$ cat src/rtl/acc_pkg.sv
// Shared types and the widen/add/clamp helper for the multi-channel accumulator.
package acc_pkg;

  typedef enum logic {
    IDLE  = 1'b0,
    FLUSH = 1'b1
  } state_t;

  // Working width for sat_add; operands arrive sign-extended to this width,
  // which leaves headroom well beyond SUM_W+1 for any legal SUM_W.
  localparam int SAT_W = 64;

  // Returns {value, ovf}. value is the stored SUM_W-bit result, sign-extended
  // to SAT_W bits; ovf flags a true sum outside the signed sum_w-bit range.
  function automatic logic [SAT_W:0] sat_add(
    input logic signed [SAT_W-1:0] acc,
    input logic signed [SAT_W-1:0] x,
    input logic                    clr,
    input logic                    sat_en,
    input int unsigned             sum_w
  );
    logic signed [SAT_W-1:0] r;
    logic signed [SAT_W-1:0] maxv;
    logic signed [SAT_W-1:0] minv;
    logic signed [SAT_W-1:0] val;
    logic                    ovf;
    r    = clr ? x : acc + x;
    maxv = (SAT_W'(1) <<< (sum_w - 1)) - SAT_W'(1);
    minv = -maxv - SAT_W'(1);
    ovf  = (r > maxv) || (r < minv);
    if (!ovf) begin
      val = r;
    end else if (sat_en) begin
      val = r[SAT_W-1] ? minv : maxv;
    end else begin
      // keep the low sum_w bits, re-extended from bit sum_w-1
      val = (r <<< (SAT_W - sum_w)) >>> (SAT_W - sum_w);
    end
    return {val, ovf};
  endfunction

endpackage

$ cat src/rtl/acc_sat_add.sv
// Combinational widen/add/clamp of one sample into one channel sum.
module acc_sat_add
  import acc_pkg::*;
#(
  parameter int IN_W  = 16,
  parameter int SUM_W = 20
) (
  input  logic [SUM_W-1:0] acc_i,
  input  logic [IN_W-1:0]  data_i,
  input  logic             clr_i,
  input  logic             sat_en_i,
  output logic [SUM_W-1:0] sum_o,
  output logic             ovf_o
);

  if (SUM_W < IN_W) begin : g_bad_sum_w
    $error("acc_sat_add: SUM_W must be >= IN_W");
  end
  if (SUM_W > SAT_W - 2) begin : g_bad_sat_w
    $error("acc_sat_add: SUM_W exceeds sat_add working width");
  end

  logic [SAT_W:0] res;

  // Sign-extend both operands and evaluate the helper.
  always_comb begin
    res = sat_add(SAT_W'(signed'(acc_i)), SAT_W'(signed'(data_i)),
                  clr_i, sat_en_i, SUM_W);
  end

  assign sum_o = SUM_W'(res >> 1);
  assign ovf_o = res[0];

endmodule

$ cat src/rtl/acc_multi.sv
// Multi-channel signed accumulator with wrap/saturate, sticky overflow flags,
// per-channel clear-and-load and a flush sequence that dumps and clears all sums.
module acc_multi
  import acc_pkg::*;
#(
  parameter int IN_W  = 16,
  parameter int SUM_W = 20,
  parameter int NCH   = 4,
  parameter int CH_W  = $clog2(NCH)
) (
  input  logic             clk,
  input  logic             rst,
  input  logic             in_valid,
  output logic             in_ready,
  input  logic [IN_W-1:0]  in_data,
  input  logic [CH_W-1:0]  in_ch,
  input  logic             in_clr,
  input  logic             sat_en,
  input  logic             flush_req,
  output logic             out_valid,
  input  logic             out_ready,
  output logic [SUM_W-1:0] out_sum,
  output logic [CH_W-1:0]  out_ch,
  output logic             out_ovf,
  output logic             out_flush,
  output logic             busy,
  output logic             err
);

  if (SUM_W < IN_W) begin : g_bad_sum_w
    $error("acc_multi: SUM_W must be >= IN_W");
  end
  if (NCH < 2) begin : g_bad_nch
    $error("acc_multi: NCH must be >= 2");
  end

  state_t            state_q, state_d;
  logic [CH_W-1:0]   flush_idx_q, flush_idx_d;
  logic              last_sent_q, last_sent_d;
  logic [SUM_W-1:0]  acc_q [NCH];
  logic [SUM_W-1:0]  acc_d [NCH];
  logic              ovf_q [NCH];
  logic              ovf_d [NCH];
  logic              out_valid_q, out_valid_d;
  logic [SUM_W-1:0]  out_sum_q, out_sum_d;
  logic [CH_W-1:0]   out_ch_q, out_ch_d;
  logic              out_ovf_q, out_ovf_d;
  logic              out_flush_q, out_flush_d;
  logic              err_q, err_d;

  logic              slot_free;
  logic              accept;
  logic              ch_ok;
  logic [CH_W-1:0]   ch_idx;
  logic [SUM_W-1:0]  add_sum;
  logic              add_ovf;
  logic              new_ovf;

  assign slot_free = !out_valid_q || out_ready;
  assign in_ready  = (state_q == IDLE) && slot_free;
  assign accept    = in_valid && in_ready;
  assign ch_ok     = {1'b0, in_ch} < (CH_W+1)'(NCH);
  assign ch_idx    = ch_ok ? in_ch : '0;
  assign new_ovf   = (in_clr ? 1'b0 : ovf_q[ch_idx]) | add_ovf;

  acc_sat_add #(
    .IN_W  (IN_W),
    .SUM_W (SUM_W)
  ) u_add (
    .acc_i    (acc_q[ch_idx]),
    .data_i   (in_data),
    .clr_i    (in_clr),
    .sat_en_i (sat_en),
    .sum_o    (add_sum),
    .ovf_o    (add_ovf)
  );

  // State, channel storage and output register update.
  always_ff @(posedge clk) begin
    if (rst) begin
      state_q     <= IDLE;
      flush_idx_q <= '0;
      last_sent_q <= 1'b0;
      acc_q       <= '{default: '0};
      ovf_q       <= '{default: 1'b0};
      out_valid_q <= 1'b0;
      out_sum_q   <= '0;
      out_ch_q    <= '0;
      out_ovf_q   <= 1'b0;
      out_flush_q <= 1'b0;
      err_q       <= 1'b0;
    end else begin
      state_q     <= state_d;
      flush_idx_q <= flush_idx_d;
      last_sent_q <= last_sent_d;
      acc_q       <= acc_d;
      ovf_q       <= ovf_d;
      out_valid_q <= out_valid_d;
      out_sum_q   <= out_sum_d;
      out_ch_q    <= out_ch_d;
      out_ovf_q   <= out_ovf_d;
      out_flush_q <= out_flush_d;
      err_q       <= err_d;
    end
  end

  // Next-state: beat updates in IDLE, channel-by-channel dump in FLUSH.
  always_comb begin
    state_d     = state_q;
    flush_idx_d = flush_idx_q;
    last_sent_d = last_sent_q;
    acc_d       = acc_q;
    ovf_d       = ovf_q;
    out_valid_d = out_valid_q;
    out_sum_d   = out_sum_q;
    out_ch_d    = out_ch_q;
    out_ovf_d   = out_ovf_q;
    out_flush_d = out_flush_q;
    err_d       = 1'b0;

    if (out_valid_q && out_ready) begin
      out_valid_d = 1'b0;
    end

    case (state_q)
      IDLE: begin
        if (accept) begin
          if (ch_ok) begin
            acc_d[ch_idx] = add_sum;
            ovf_d[ch_idx] = new_ovf;
            out_valid_d   = 1'b1;
            out_sum_d     = add_sum;
            out_ch_d      = in_ch;
            out_ovf_d     = new_ovf;
            out_flush_d   = 1'b0;
          end else begin
            err_d = 1'b1;
          end
        end
        if (flush_req) begin
          state_d     = FLUSH;
          flush_idx_d = '0;
          last_sent_d = 1'b0;
        end
      end
      FLUSH: begin
        if (!last_sent_q && slot_free) begin
          out_valid_d        = 1'b1;
          out_sum_d          = acc_q[flush_idx_q];
          out_ch_d           = flush_idx_q;
          out_ovf_d          = ovf_q[flush_idx_q];
          out_flush_d        = 1'b1;
          acc_d[flush_idx_q] = '0;
          ovf_d[flush_idx_q] = 1'b0;
          if (flush_idx_q == CH_W'(NCH - 1)) begin
            last_sent_d = 1'b1;
          end else begin
            flush_idx_d = flush_idx_q + 1'b1;
          end
        end else if (last_sent_q && out_valid_q && out_ready) begin
          state_d     = IDLE;
          flush_idx_d = '0;
          last_sent_d = 1'b0;
        end
      end
      default: state_d = IDLE;
    endcase
  end

  assign out_valid = out_valid_q;
  assign out_sum   = out_sum_q;
  assign out_ch    = out_ch_q;
  assign out_ovf   = out_ovf_q;
  assign out_flush = out_flush_q;
  assign busy      = (state_q == FLUSH);
  assign err       = err_q;

endmodule

$ cat config.mk
export PLATFORM = asap7
export DESIGN_NAME = acc_multi
export DESIGN_NICKNAME = d
export VERILOG_FILES = /design/src/rtl/acc_pkg.sv /design/src/rtl/acc_sat_add.sv /design/src/rtl/acc_multi.sv
export SDC_FILE = /design/constraint.sdc
export NUM_CORES = 1
export LEC_CHECK = 0
export ABC_AREA = 1
export ABC_CLOCK_PERIOD_IN_PS = 600
export BUFFER_PORTS_ARGS = -buffer_cell BUFx2_ASAP7_75t_R
export CAP_MARGIN = 10
export CORE_ASPECT_RATIO = 1.4
export CORE_MARGIN = 0.75
export CORE_UTILIZATION = 56
export CORNER = TC
export DETAILED_ROUTE_END_ITERATION = 8
export PLACE_DENSITY = 0.73
export SETUP_SLACK_MARGIN = 30.0
export SYNTH_ARGS = -nofsm -noshare
export SYNTH_HDL_FRONTEND = slang
export SYNTH_SLANG_ARGS = --single-unit
$ cat constraint.sdc
# times in ps, capacitances in fF
create_clock -name clk -period 600 [get_ports clk]
set_input_delay 90 -clock clk [delete_from_list [all_inputs] [get_ports clk]]
set_output_delay 90 -clock clk [all_outputs]
set_load 10 [all_outputs]
**Word level (Yosys, flattened, before mapping)**

Cells that the tools add are included.

- $add $sub $neg: 2
- Magnitude comparators: 6
- Equality and inequality tests: 7
- Multiplexer cells: 63
- Bitwise operators: 8
- Reduce and logical (&&, ||, !) cells: 15

Operator list:

| cell | number |
|---|---|
| two-way mux 20 bit | 11 |
| two-way mux 80 bit | 2 |
| one-hot mux 80 bit (2 select lines) | 1 |
| AND 80 bit | 1 |
| binary-select mux 20 bit (select 2 bit) | 2 |
| bitwise mux 80 bit | 1 |
| demux 20 bit (select 2 bit) | 2 |
| NOT 80 bit | 1 |
| greater-than comparator 64 x 20 -> 1 bit (second input constant) | 1 |
| < comparator 64 x 20 -> 1 bit (second input constant) | 1 |
| two-way mux 64 bit | 1 |
| one-hot mux 20 bit (2 select lines) | 1 |
| adder 20 x 16 -> 21 bit | 1 |
| two-way mux 1 bit | 21 |
| two-way mux 2 bit | 6 |
| one-hot mux 1 bit (2 select lines) | 5 |
| logical AND 1 bit | 8 |
| two-way mux 4 bit | 2 |
| one-hot mux 2 bit (2 select lines) | 2 |
| one-hot mux 4 bit (2 select lines) | 1 |
| >= comparator 3 bit (second input constant) | 2 |
| < comparator 3 x 1 -> 1 bit (second input constant) | 2 |
| NOT 2 -> 3 bit | 2 |
| AND reduction 3 bit | 2 |
| 17 further kinds | 22 |

- Flip-flop bits (word level): 113
- Input port bits: 25
- Output and inout port bits: 28
- Word-level logic and storage cells: 117

**Logic depth before layout (Yosys ltp)**

Gate-level depths: netlist of the first run.

- Depth in word-level cells: 12
- Depth in mapped cells: 22

**Cells and area by module**

Synthesis of the first run repeated with hierarchy kept, for this count alone.

- Cells, all modules: 1048
- Area total of the unflattened synthesis: 124.353 sq um

By module, submodules not included:

| module | times used | cells an instance | area each (sq um) | seq. area each (sq um) |
|---|---|---|---|---|
| acc_multi | 1 | 805 | 100.281 | 32.951 |
| acc_sat_add | 1 | 243 | 24.072 | 0.000 |

**Worst setup path after synthesis of the first run**

OpenSTA, ideal clock, no wires.

- Path type: input-to-reg
- Start: input in_ch[1]
- End: register out_sum_q[10], in the netlist out_sum[10]
- Arrival time: 535.5 ps
- Data required time: 580.3 ps
- Path slack: 44.8 ps
- Stages: 18
- Path buffers: 4
- Path through: BUFx6f -> BUFx12f -> AND2x4 -> BUFx12f -> AOI22x1 -> NAND2x2 -> XOR2x2 -> NOR2x2 -> NAND2x2 -> INVx2 -> AOI21x1 -> OAI21x1 -> AND4x2 -> OAI21x1 -> BUFx12f -> NAND2x2 -> AOI21x1 -> OA21x2

- Cells in the longest elaborated chain, start to end: 11
- Elaborated cells on any way between the ends: 14
- Classes of those cells: add/sub: 1; order compare: 2; mux: 9; bitwise: 1; reduce/logical: 1

RTL lines:

| element | RTL line | RTL |
|---|---|---|
| start: declaration | acc_multi.sv:16 | `input logic [CH_W-1:0] in_ch,` |
| NOT 2 -> 3 bit (not written as such) * | acc_multi.sv:70 | `.acc_i (acc_q[ch_idx]),` |
| binary-select mux 20 bit (select 2 bit) * | acc_multi.sv:70 |  |
| two-way mux 20 bit (not written as such) * (2 in a row) | acc_multi.sv:70 |  |
| adder 20 x 16 -> 21 bit * | acc_pkg.sv:27 | `r = clr ? x : acc + x;` |
| two-way mux 64 bit * | acc_pkg.sv:27 |  |
| greater-than comparator 64 x 20 -> 1 bit (tied with other cells) | acc_pkg.sv:30 | `ovf = (r > maxv) \|\| (r < minv);` |
| logical OR 1 bit / two-way mux 20 bit (equally long branches) | acc_pkg.sv:30, acc_pkg.sv:33 |  |
| two-way mux 20 bit * | acc_pkg.sv:31 | `if (!ovf) begin` |
| two-way mux 20 bit * | acc_multi.sv:127 | `if (accept) begin` |
| one-hot mux 20 bit (2 select lines) * | acc_multi.sv:125 | `case (state_q)` |
| end signal: assignment | acc_multi.sv:99 | `out_sum_q <= out_sum_d;` |
| end: declaration | acc_multi.sv:45 | `logic [SUM_W-1:0] out_sum_q, out_sum_d;` |

Mark *: on every way between the ends. The rest lies on a longest branch, timed or not. The select of a mux whose other input is x is not followed.
A chain may end at the register's enable or synchronous reset.

**Worst setup path in the final report of the first run**

- Start: input in_ch[0]
- End: register acc_q[21] (netlist bit)

- Cells in the longest elaborated chain, start to end: 12
- Elaborated cells on any way between the ends: 20
- Classes of those cells: add/sub: 1; order compare: 4; mux: 12; bitwise: 1; reduce/logical: 2

RTL lines:

| element | RTL line | RTL |
|---|---|---|
| NOT 2 -> 3 bit (not written as such) * | acc_multi.sv:70, acc_multi.sv:129 |  |
| binary-select mux 20 bit (select 2 bit) | acc_multi.sv:70 |  |
| two-way mux 20 bit (not written as such) (2 in a row) | acc_multi.sv:70 |  |
| adder 20 x 16 -> 21 bit | acc_pkg.sv:27 |  |
| two-way mux 64 bit | acc_pkg.sv:27 |  |
| greater-than comparator 64 x 20 -> 1 bit (tied with other cells) | acc_pkg.sv:30 |  |
| logical OR 1 bit / two-way mux 20 bit (equally long branches) | acc_pkg.sv:30, acc_pkg.sv:33 |  |
| two-way mux 20 bit | acc_pkg.sv:31 |  |
| bitwise mux 80 bit * | acc_multi.sv:129 | `acc_d[ch_idx] = add_sum;` |
| two-way mux 80 bit * | acc_multi.sv:127 |  |
| one-hot mux 80 bit (2 select lines) * | acc_multi.sv:125 |  |
| end signal: assignment | acc_multi.sv:84 | `acc_q <= '{default: '0};` |
| end signal: assignment | acc_multi.sv:96 | `acc_q <= acc_d;` |
| end: declaration | acc_multi.sv:40 | `logic [SUM_W-1:0] acc_q [NCH];` |

Marked as above.

==> impl_metrics.yaml, run 1 <==
logic_synthesis:
  synth-adder-area-share_pct: 0.155
  syn_nets: 1188
  synth_cell_type_count: 42
  synth.yosys.seq_area_share_pct: 25.0
  netlist_area_sq_um: 132
  postSynthCellCount: 1162
  synth_compound_area_share_pct: 40.7
  yosys.area_share.xor_xnor_pct: 2.68
  syn-mean-instance-area_sq_um: 0.113
  synthSimpleGateAreaFrac_pct: 20.4
  dominant_combinational_cell_family_by_area_after_synthesis: "compound AO/OA/AOI/OAI gates"
  postSynthRegisterBits: 113
  warnings_synthesis: 1
cells_and_area:
  multi_input_comb_area_sq_um: 84.2
  area_delta_synth_final_pct: 8.12
  final-seq-area_sq_um: 33.0
  num-nets-final: 1205
  fillerInstances: 1307
  drive_above_1_share_pct: 25.3
  n_antenna_cell: 0
global_routing:
  globalRouteTotalUtil_pct: 13.9
  first_pass_grt_wire_length_microns: 4930
  number_of_global_route_vias_before_repair: 9444
  pin_count_of_the_biggest_net_entering_global_routing: 55
  grt_overflow_total: 0
timing:
  tightest_slew_ps: 249
  timing.final.crit_period_ps: 516
  postLayoutSetupSlackWorst_ps: 83.5
  timing.slew.headroom_pct: 22.3
  final.setup_skew_ps: 7.65
  timing.fmax_ghz: 1.94
  setup-violations-final: 0
  grt_setup_unrepaired: "false"
  timing.final.crit_share_pct: 86.1
  final-max-slew-violation-count: 0
  setup_total_negative_slack_ps: 0
  hold_violations: 0
cts:
  clock_tree.buffer_depth: 2
  cts_buffers: 17
  hold_buf_cts: 0
  post_cts_setup_buffer_count: 0
  ctsHtreeMaxLevel: 4
  post_cts_resized: 0
  insertion_delay_ps: 87
  root_buffer: "BUFx4_ASAP7_75t_R"
  clkSinkCount: 113
  cts.clk_slew.worst_paths_ps: 16
  cts_tree: "done"
status:
  outcome: "complete, no violations"
setup_path:
  slowest_stage: "BUFx6f_ASAP7_75t_R"
  worst_path_most_repeated_cell: "NAND2x1_ASAP7_75t_R"
  required_ps: 657
  cp_slowest_stage_delay_ps: 39
  critical_path_peak_fanout: 18
  setup.worst_path.start_class: "input pin"
  cp.arrival_ps: 574
  critical_path_class: "input pin to flip-flop"
  cpLargestDelayFamily: "simple AND/OR/NAND/NOR gates"
  worstPathBufferInverterCount: 6
  timing.critical_path.cells: "BUFx2, INVx3, NOR2x2, BUFx6f, AOI22x1, NAND2x1, NAND2x1, NAND2x1, NOR2x1, NAND2x2, NOR2x2, INVx2, OAI21x1, INVx2, AND3x4, OAI21x1, BUFx6f, NAND2x1, AOI21x1, NAND2x1, AOI21x1"
  endpoint_kind: "flip-flop"
route:
  drt_first_pass_iters: 3
  wl_per_cell_microns: 2.46
  wl_m4_microns: 392
  dr.first_iter.drc_count: 186
  final_routed_wirelength_across_all_metal_layers_microns: 3260
  vias_per_cell: 7.76
  drc: 0
  ant_nets: 0
  routed-wl-m3_microns: 1690
  route.vias.total: 10300
  wl_m2_microns: 1120
floorplan:
  coreArea_sq_um: 233
  die-area_sq_um: 284
  fp.dieH_microns: 19.7
  initial_utilization_pct: 56.5
  die_width_microns: 14.5
  boundary_pin_count: 53
  num_rows: 67
place:
  dpl.hpwl_microns: 2220
  buffer_ports.inserted: 51
  place_ws_ps: 14.2
  gpl.final_weighted_congestion: 0.606
pwr:
  total_power_w: 0.000859
  pwr_density_cell_nw_per_um2: 6030
  worst_ir_drop_vdd_mv: 2.53
  leakagePower_nw: 124
flow_run:
  cap_violations: 0
hold_path:
  worst_hold_path_type: "input pin to flip-flop"
==> per-layer routing <==
metal	part of all wire, %	GRT usage [%]	vias to the layer above
M3	52	29.9	734
M6	0	0	0
M5	1.8	2.48	0
M2	34	30.9	5613
M4	12	3.90	64
M7	0	0	-
M1	-	-	3879
==> synth_stat cells, drive strengths merged <==
| master | instances | area, sq um |
|---|---|---|
| AND2 | 29 | 2.60 |
| FA | 1 | 0.204 |
| NOR3 | 2 | 0.321 |
| NAND3 | 12 | 1.92 |
| AO221 | 2 | 0.292 |
| NOR2 | 71 | 6.56 |
| OA211 | 3 | 0.350 |
| XOR2 | 19 | 3.05 |
| OAI21 | 39 | 4.55 |
| NAND2 | 153 | 14.2 |
| TIELO | 1 | 0.0437 |
| DFFHQN | 113 | 33.0 |
| AND3 | 3 | 0.379 |
| OR5 | 1 | 0.117 |
| AO32 | 1 | 0.117 |
| AND4 | 2 | 0.219 |
| XNOR2 | 3 | 0.481 |
| AOI21 | 132 | 15.4 |
| OA22 | 1 | 0.146 |
| BUF | 76 | 6.60 |
| OA21 | 109 | 11.1 |
| OAI22 | 3 | 0.437 |
| OR2 | 1 | 0.0875 |
| AO22 | 48 | 6.30 |
| OR3 | 5 | 0.437 |
| AOI211 | 1 | 0.175 |
| INV | 179 | 7.99 |
| AOI22 | 25 | 3.65 |
| AO21 | 127 | 11.1 |
==> report_power, final <==
part | switching (W) | total [W] | internal [W]
clock network | 0.000106 | 0.000357 | 0.000250
registers | 0.0000120 | 0.000261 | 0.000249
logic | 0.000156 | 0.000241 | 0.0000851
==> logic make-up after synthesis <==
family | Yosys count
compound gates | 491
xor+xnor | 22
fa+ha+maj | 1
buf+inv | 255
flops | 113
other cells | 1
simple gates | 279
==> path summary, 6_finish.rpt <==
path	from	end	slack, ps	cells after the start
worst min-delay path	flush_req	busy	37	2
worst max register to register	acc_q[65]	acc_q[61]	111	18
worst max-delay path	in_ch[0]	acc_q[21]	84	21
worst min register to register	acc_q[67]	acc_q[67]	67	2
==> final cells by class <==
| type | count | area share, % |
|---|---|---|
| Timing Repair Buffer | 74 | 4.28 |
| Inverter | 179 | 5.62 |
| Tap cell | 134 | 2.74 |
| Sequential cell | 113 | 23.1 |
| Tie cell | 1 | 0.0307 |
| Clock buffer | 28 | 4.87 |
| Clock inverter | 4 | 0.246 |
| Multi-Input combinational cell | 793 | 59.1 |
==> cells in the final DEF (no fill, tap or decap), types with 17 or more instances in the layout <==
cell / netlist / final
AOI21x1_ASAP7_75t_R: 132 / 132
NAND2x1_ASAP7_75t_R: 139 / 139
AND2x2_ASAP7_75t_R: 28 / 28
OAI21x1_ASAP7_75t_R: 39 / 39
OA21x2_ASAP7_75t_R: 109 / 109
AO22x1_ASAP7_75t_R: 48 / 48
BUFx2_ASAP7_75t_R: 64 / 51
AO21x1_ASAP7_75t_R: 127 / 127
NOR2x1_ASAP7_75t_R: 65 / 65
INVx1_ASAP7_75t_R: 172 / 171
AOI22x1_ASAP7_75t_R: 25 / 25
BUFx10_ASAP7_75t_R: 0 / 17
BUFx3_ASAP7_75t_R: 1 / 18
DFFHQNx1_ASAP7_75t_R: 113 / 113
XOR2x2_ASAP7_75t_R: 19 / 19
==> flip-flops by register name, indices dropped and copies added (netlist names) <==
register and cells:
ovf_q 4, out_ch 2, acc_q 80, busy 1
flush_idx_q 2, out_sum 20, last_sent_q 1, out_valid 1
out_flush 1, out_ovf 1
==> metrics by stage <==
stage | area (sq um) | util, % | hold WS, ps | instances
floorplan | 132 | - | 64.4 | 1162
global placement | 135 | 57.9 | 65.8 | 1294
detailed placement | 135 | 57.9 | 66.2 | 1294
CTS | 143 | 61.0 | 36.7 | 1326
global route | 143 | 61.0 | 34.1 | 1326
finish | 143 | 61.0 | 37.5 | 1326
No activity file was read; power rests on OpenSTA's default activity.
==> run 2, diff against run 1 <==
==> constraint.sdc (replaced) <==
# times in ps, capacitances in fF
create_clock -name clk -period 600 [get_ports clk]
set_input_delay 120 -clock clk [delete_from_list [all_inputs] [get_ports clk]]
set_output_delay 120 -clock clk [all_outputs]
set_load 10 [all_outputs]
==> run 2 against run 1 <==
Against the previous run: global-route usage about the same; sequential power about the same; clock skew down 1.6 ps; die area unchanged; critical path type unchanged.
==> impl_metrics.yaml, run 2 (synthesis results as in run 1) <==
timing:
  hold_violations: 0
  timing.final.crit_share_pct: 86.6
  timing.slew.headroom_pct: 19.7
  tightest_slew_ps: 257
  final.setup_skew_ps: 6.06
  grt_setup_unrepaired: "false"
  timing.fmax_ghz: 1.92
  timing.final.crit_period_ps: 520
  setup-violations-final: 0
  setup_total_negative_slack_ps: 0
  final-max-slew-violation-count: 0
cells_and_area:
  num-nets-final: 1223
  drive_above_1_share_pct: 26.3
  largest_register_ffs: 80
  multi_input_comb_area_sq_um: 84.2
  max_flop_register: "acc_q"
  area_delta_synth_final_pct: 8.40
  fillerInstances: 1330
  final_util_pct: 61.2
  stdcell_count: 1343
  mostFrequentLayoutCells: "INVx1_ASAP7_75t_R (171), NAND2x1_ASAP7_75t_R (139), AOI21x1_ASAP7_75t_R (132)"
  final-seq-area_sq_um: 33.0
  n_antenna_cell: 0
  mostFrequentLayoutCell: "INVx1_ASAP7_75t_R"
cts:
  clkSinkCount: 113
  post_cts_resized: 0
  ctsHtreeMaxLevel: 4
  post_cts_setup_buffer_count: 0
  hold_buf_cts: 0
  root_buffer: "BUFx4_ASAP7_75t_R"
  cts_buffers: 17
  cts.clk_slew.worst_paths_ps: 14
  insertion_delay_ps: 85
  clock_tree.buffer_depth: 2
  cts_tree: "done"
route:
  route.vias.total: 10500
  drt_first_pass_iters: 4
  routed-wl-m3_microns: 1690
  drc: 0
  wl_m2_microns: 1140
  wl_per_cell_microns: 2.42
  dr.first_iter.drc_count: 184
  vias_per_cell: 7.80
  ant_nets: 0
  wl_m4_microns: 375
  final_routed_wirelength_across_all_metal_layers_microns: 3250
global_routing:
  grt_overflow_total: 0
  globalRouteTotalUtil_pct: 14.0
  first_pass_grt_wire_length_microns: 4940
  pin_count_of_the_biggest_net_entering_global_routing: 45
  number_of_global_route_vias_before_repair: 9273
setup_path:
  cp.arrival_ps: 579
  endpoint_kind: "flip-flop"
  worst_path_most_repeated_cell: "AOI21x1_ASAP7_75t_R"
  required_ps: 659
  cp_slowest_stage_delay_ps: 47
  critical_path_peak_fanout: 16
  slowest_stage: "AND2x4_ASAP7_75t_R"
  critical_path_class: "input pin to flip-flop"
  timing.critical_path.cells: "BUFx2, AND2x4, BUFx3, AOI22x1, AOI21x1, NAND2x1, AOI21x1, INVx1, OAI21x1, AOI21x1, OAI21x1, INVx2, AND3x4, OAI21x1, BUFx6f, NAND2x1, AOI21x1, NAND2x1, AOI21x1"
  setup.worst_path.start_class: "input pin"
floorplan:
  die-area_sq_um: 284
  boundary_pin_count: 53
  coreArea_sq_um: 233
  initial_utilization_pct: 56.5
  num_rows: 67
  fp.dieH_microns: 19.7
  die_width_microns: 14.5
pwr:
  leakagePower_nw: 125
  worst_ir_drop_vdd_mv: 2.06
  pwr_density_cell_nw_per_um2: 5660
place:
  dpl.hpwl_microns: 2260
  placed_cells_incl_taps: 1312
  gpl.final_weighted_congestion: 0.603
  buffer_ports.inserted: 51
hold_path:
  worst_hold_path_type: "flip-flop to flip-flop"
flow_run:
  cap_violations: 0
status:
  outcome: "complete, no violations"
[run 2: cell count changes in the layout (fill, tap and decap cells not counted)]
cell	change
BUFx6f_ASAP7_75t_R	+1
BUFx10_ASAP7_75t_R	+5
BUFx24_ASAP7_75t_R	-5
INVx5_ASAP7_75t_R	-1
BUFx3_ASAP7_75t_R	+17
[run 2: worst paths after layout]
kind / start / end / slack [ps] / depth (start not counted)
worst min-delay path: acc_q[67] / acc_q[67] / 66 / 2
worst min register to register: acc_q[67] / acc_q[67] / 66 / 2
worst max-delay path: in_ch[1] / acc_q[41] / 80 / 19
worst max register to register: acc_q[66] / acc_q[41] / 138 / 18
[run 2: worst max-delay path, delay by kind of cell]
kind / cells / cell delay (ps)
buffers and inverters: 5 / 133
AOI/OAI and AO/OA: 9 / 185
and+or+nand+nor: 5 / 122
[run 2: area by class of cell]
cell class / count / area share [%]
multi-input cells: 793 / 58.9
inverters: 179 / 5.60
well taps: 134 / 2.73
tie cells: 1 / 0.0306
clock inverters: 3 / 0.173
repair buffers: 92 / 5.41
flip-flops and latches: 113 / 23.1
clock buffers: 28 / 4.04
[run 2: through the flow]
step	worst slack, ps	area, sq um	hold slack [ps]	power [W]
floorplan	14.8	132	64.4	0.000474
global placement	0.635	137	66.0	0.000510
detailed placement	3.22	137	66.4	0.000512
CTS	85.4	143	66.6	0.000805
global route	63.7	143	63.7	0.000825
finish	80.3	143	66.2	0.000808
[run 2: power breakdown]
group	total, W	leakage (nW)	switching (W)	internal (W)
logic	0.000247	90.4	0.000158	0.0000889
registers	0.000261	25.2	0.0000116	0.000249
clock network	0.000300	8.93	0.0000993	0.000201
total	0.000808	125	0.000269	0.000539
[run 2: layer usage]
metal	up-vias	global-route usage [%]	part of all wire, %
M7	-	0	0
M3	774	30.2	52
M6	0	0	0
M4	55	2.70	12
M5	0	2.22	1.4
M2	5732	32.1	35
M1	3914	-	-
==> run 3, diff against run 2 <==
- CORE_UTILIZATION: 56 -> 35
- PLACE_DENSITY: 0.73 -> 0.5
==> run 3 against run 2 <==
Against the previous run: fmax decreased by 1.3%; largest power group unchanged; critical endpoint is now acc_q[21]; global-route usage decreased by 3.6 points; routed wire length increased by 13%; worst hold slack got worse by 0.12 ps; final area increased by 1.9%; count of clock-buffer cells in the layout increased by 3; non-clock buffer count increased by 5; sequential cell count unchanged; critical path type unchanged; worst setup slack got worse by 6.7 ps; power increased by 6.4%.
==> impl_metrics.yaml, run 3 (synthesis results as in run 1) <==
status:
  outcome: "complete, no violations"
timing:
  timing.final.crit_period_ps: 526
  hold_violations: 0
  setup_total_negative_slack_ps: 0
  timing.fmax_ghz: 1.90
  final-max-slew-violation-count: 0
  timing.slew.headroom_pct: 23.4
  tightest_slew_ps: 245
  timing.final.crit_share_pct: 87.7
  grt_setup_unrepaired: "false"
  setup-violations-final: 0
  final.setup_skew_ps: 11.4
route:
  final_routed_wirelength_across_all_metal_layers_microns: 3680
  wl_per_cell_microns: 2.66
  drt_first_pass_iters: 4
  vias_per_cell: 7.32
  ant_nets: 0
  drc: 0
  dr.first_iter.drc_count: 128
  route.vias.total: 10100
pwr:
  pwr_density_cell_nw_per_um2: 5900
  leakagePower_nw: 127
  total_power_w: 0.000860
  worst_ir_drop_vdd_mv: 2.80
setup_path:
  cp_slowest_stage_delay_ps: 34
  cp.arrival_ps: 578
  worst_path_most_repeated_cell: "NAND2x1_ASAP7_75t_R"
  endpoint_kind: "flip-flop"
  ff2ff_path_depth: 10
  critical_path_peak_fanout: 13
  slowest_stage: "BUFx6f_ASAP7_75t_R"
  setup.worst_path.start_class: "input pin"
  timing.critical_path.cells: "BUFx2, INVx5, NOR2x2, BUFx6f, AOI22x1, NAND2x1, NAND2x1, NAND2x1, NOR2x1, NAND2x2, NOR2x2, INVx2, OAI21x1, INVx2, AND3x4, OAI21x1, BUFx6f, NAND2x1, AOI21x1, NAND2x1, AOI21x1"
  critical_path_class: "input pin to flip-flop"
  required_ps: 651
cts:
  post_cts_setup_buffer_count: 0
  root_buffer: "BUFx8_ASAP7_75t_R"
  cts_buffers: 17
  clock_tree.buffer_depth: 2
  ctsHtreeMaxLevel: 4
  post_cts_resized: 0
  cts_tree: "done"
  clkSinkCount: 113
  cts.clk_slew.worst_paths_ps: 11
  hold_buf_cts: 0
  insertion_delay_ps: 83
floorplan:
  boundary_pin_count: 53
  die_width_microns: 17.9
  initial_utilization_pct: 35.5
  die-area_sq_um: 438
  fp.dieH_microns: 24.5
  num_rows: 84
  coreArea_sq_um: 371
cells_and_area:
  drive_above_1_share_pct: 26.7
  final_util_pct: 39.3
  mostFrequentLayoutCell: "INVx1_ASAP7_75t_R"
  largest_register_ffs: 80
  area_delta_synth_final_pct: 10.5
  max_flop_register: "acc_q"
  n_antenna_cell: 0
  num-nets-final: 1228
  mostFrequentLayoutCells: "INVx1_ASAP7_75t_R (171), NAND2x1_ASAP7_75t_R (139), AOI21x1_ASAP7_75t_R (132)"
global_routing:
  pin_count_of_the_biggest_net_entering_global_routing: 85
  first_pass_grt_wire_length_microns: 5440
  globalRouteTotalUtil_pct: 10.3
  grt_overflow_total: 0
  number_of_global_route_vias_before_repair: 9267
place:
  dpl.hpwl_microns: 2550
  buffer_ports.inserted: 51
  gpl.final_weighted_congestion: 0.560
hold_path:
  worst_hold_path_type: "flip-flop to flip-flop"
  holdPathStages: 2
flow_run:
  cap_violations: 0
run 3: changes by cell type in the layout (fill, tap and decap cells not counted), sizes merged:
| cell | before | now |
|---|---|---|
| INV | 182 | 180 |
| BUF | 120 | 128 |
run 3: worst max-delay path: cells and delay by family:
kind / cells / cell delay (ps)
simple gates: 10 / 203
buf+inv: 6 / 128
compound gates: 5 / 107
run 3: layer usage:
layer / track usage [%] / wire [microns] / up-vias
M5: 1.92 / 54 / 0
M3: 23.2 / 1970 / 406
M1: - / - / 3925
M4: 2.05 / 220 / 49
M7: 0 / 0 / -
M2: 22.4 / 1430 / 5738
M6: 0 / 0 / 0
run 3: cell type report:
type                       instances  area (sq um)
sequential                       113          33.0
tap                              168          4.90
inverter                         179          8.00
clock buffer                      31          7.07
clock inverter                     1        0.0729
fill                            1941           225
tie                                1        0.0437
timing repair buffer              97          8.40
multi-input combinational        793          84.2
run 3: power breakdown:
part	internal, W	switching, W	total (W)	leakage (nW)
clock network	0.000239	0.000110	0.000349	10.8
logic	0.0000900	0.000160	0.000250	91.4
registers	0.000250	0.0000110	0.000261	25.2
total	0.000579	0.000281	0.000860	127
run 3: metrics by stage:
| step | area (sq um) | hold WS [ps] | std cells | setup slack [ps] |
|---|---|---|---|---|
| after detailed placement | 139 | 66.3 | 1351 | 2.84 |
| final | 146 | 66.1 | 1383 | 73.6 |
| after global placement | 139 | 66.0 | 1351 | 7.82 |
| after global routing | 146 | 68.3 | 1383 | 57.4 |
| after floorplan | 132 | 64.4 | 1162 | 14.8 |
| after CTS | 146 | 66.6 | 1383 | 82.5 |
run 3: final timing paths:
kind	from	endpoint	slack [ps]
max	in_ch[1]	acc_q[21]	74
min reg2reg	acc_q[70]	acc_q[70]	66
min	acc_q[70]	acc_q[70]	66
max reg2reg	busy	acc_q[16]	123
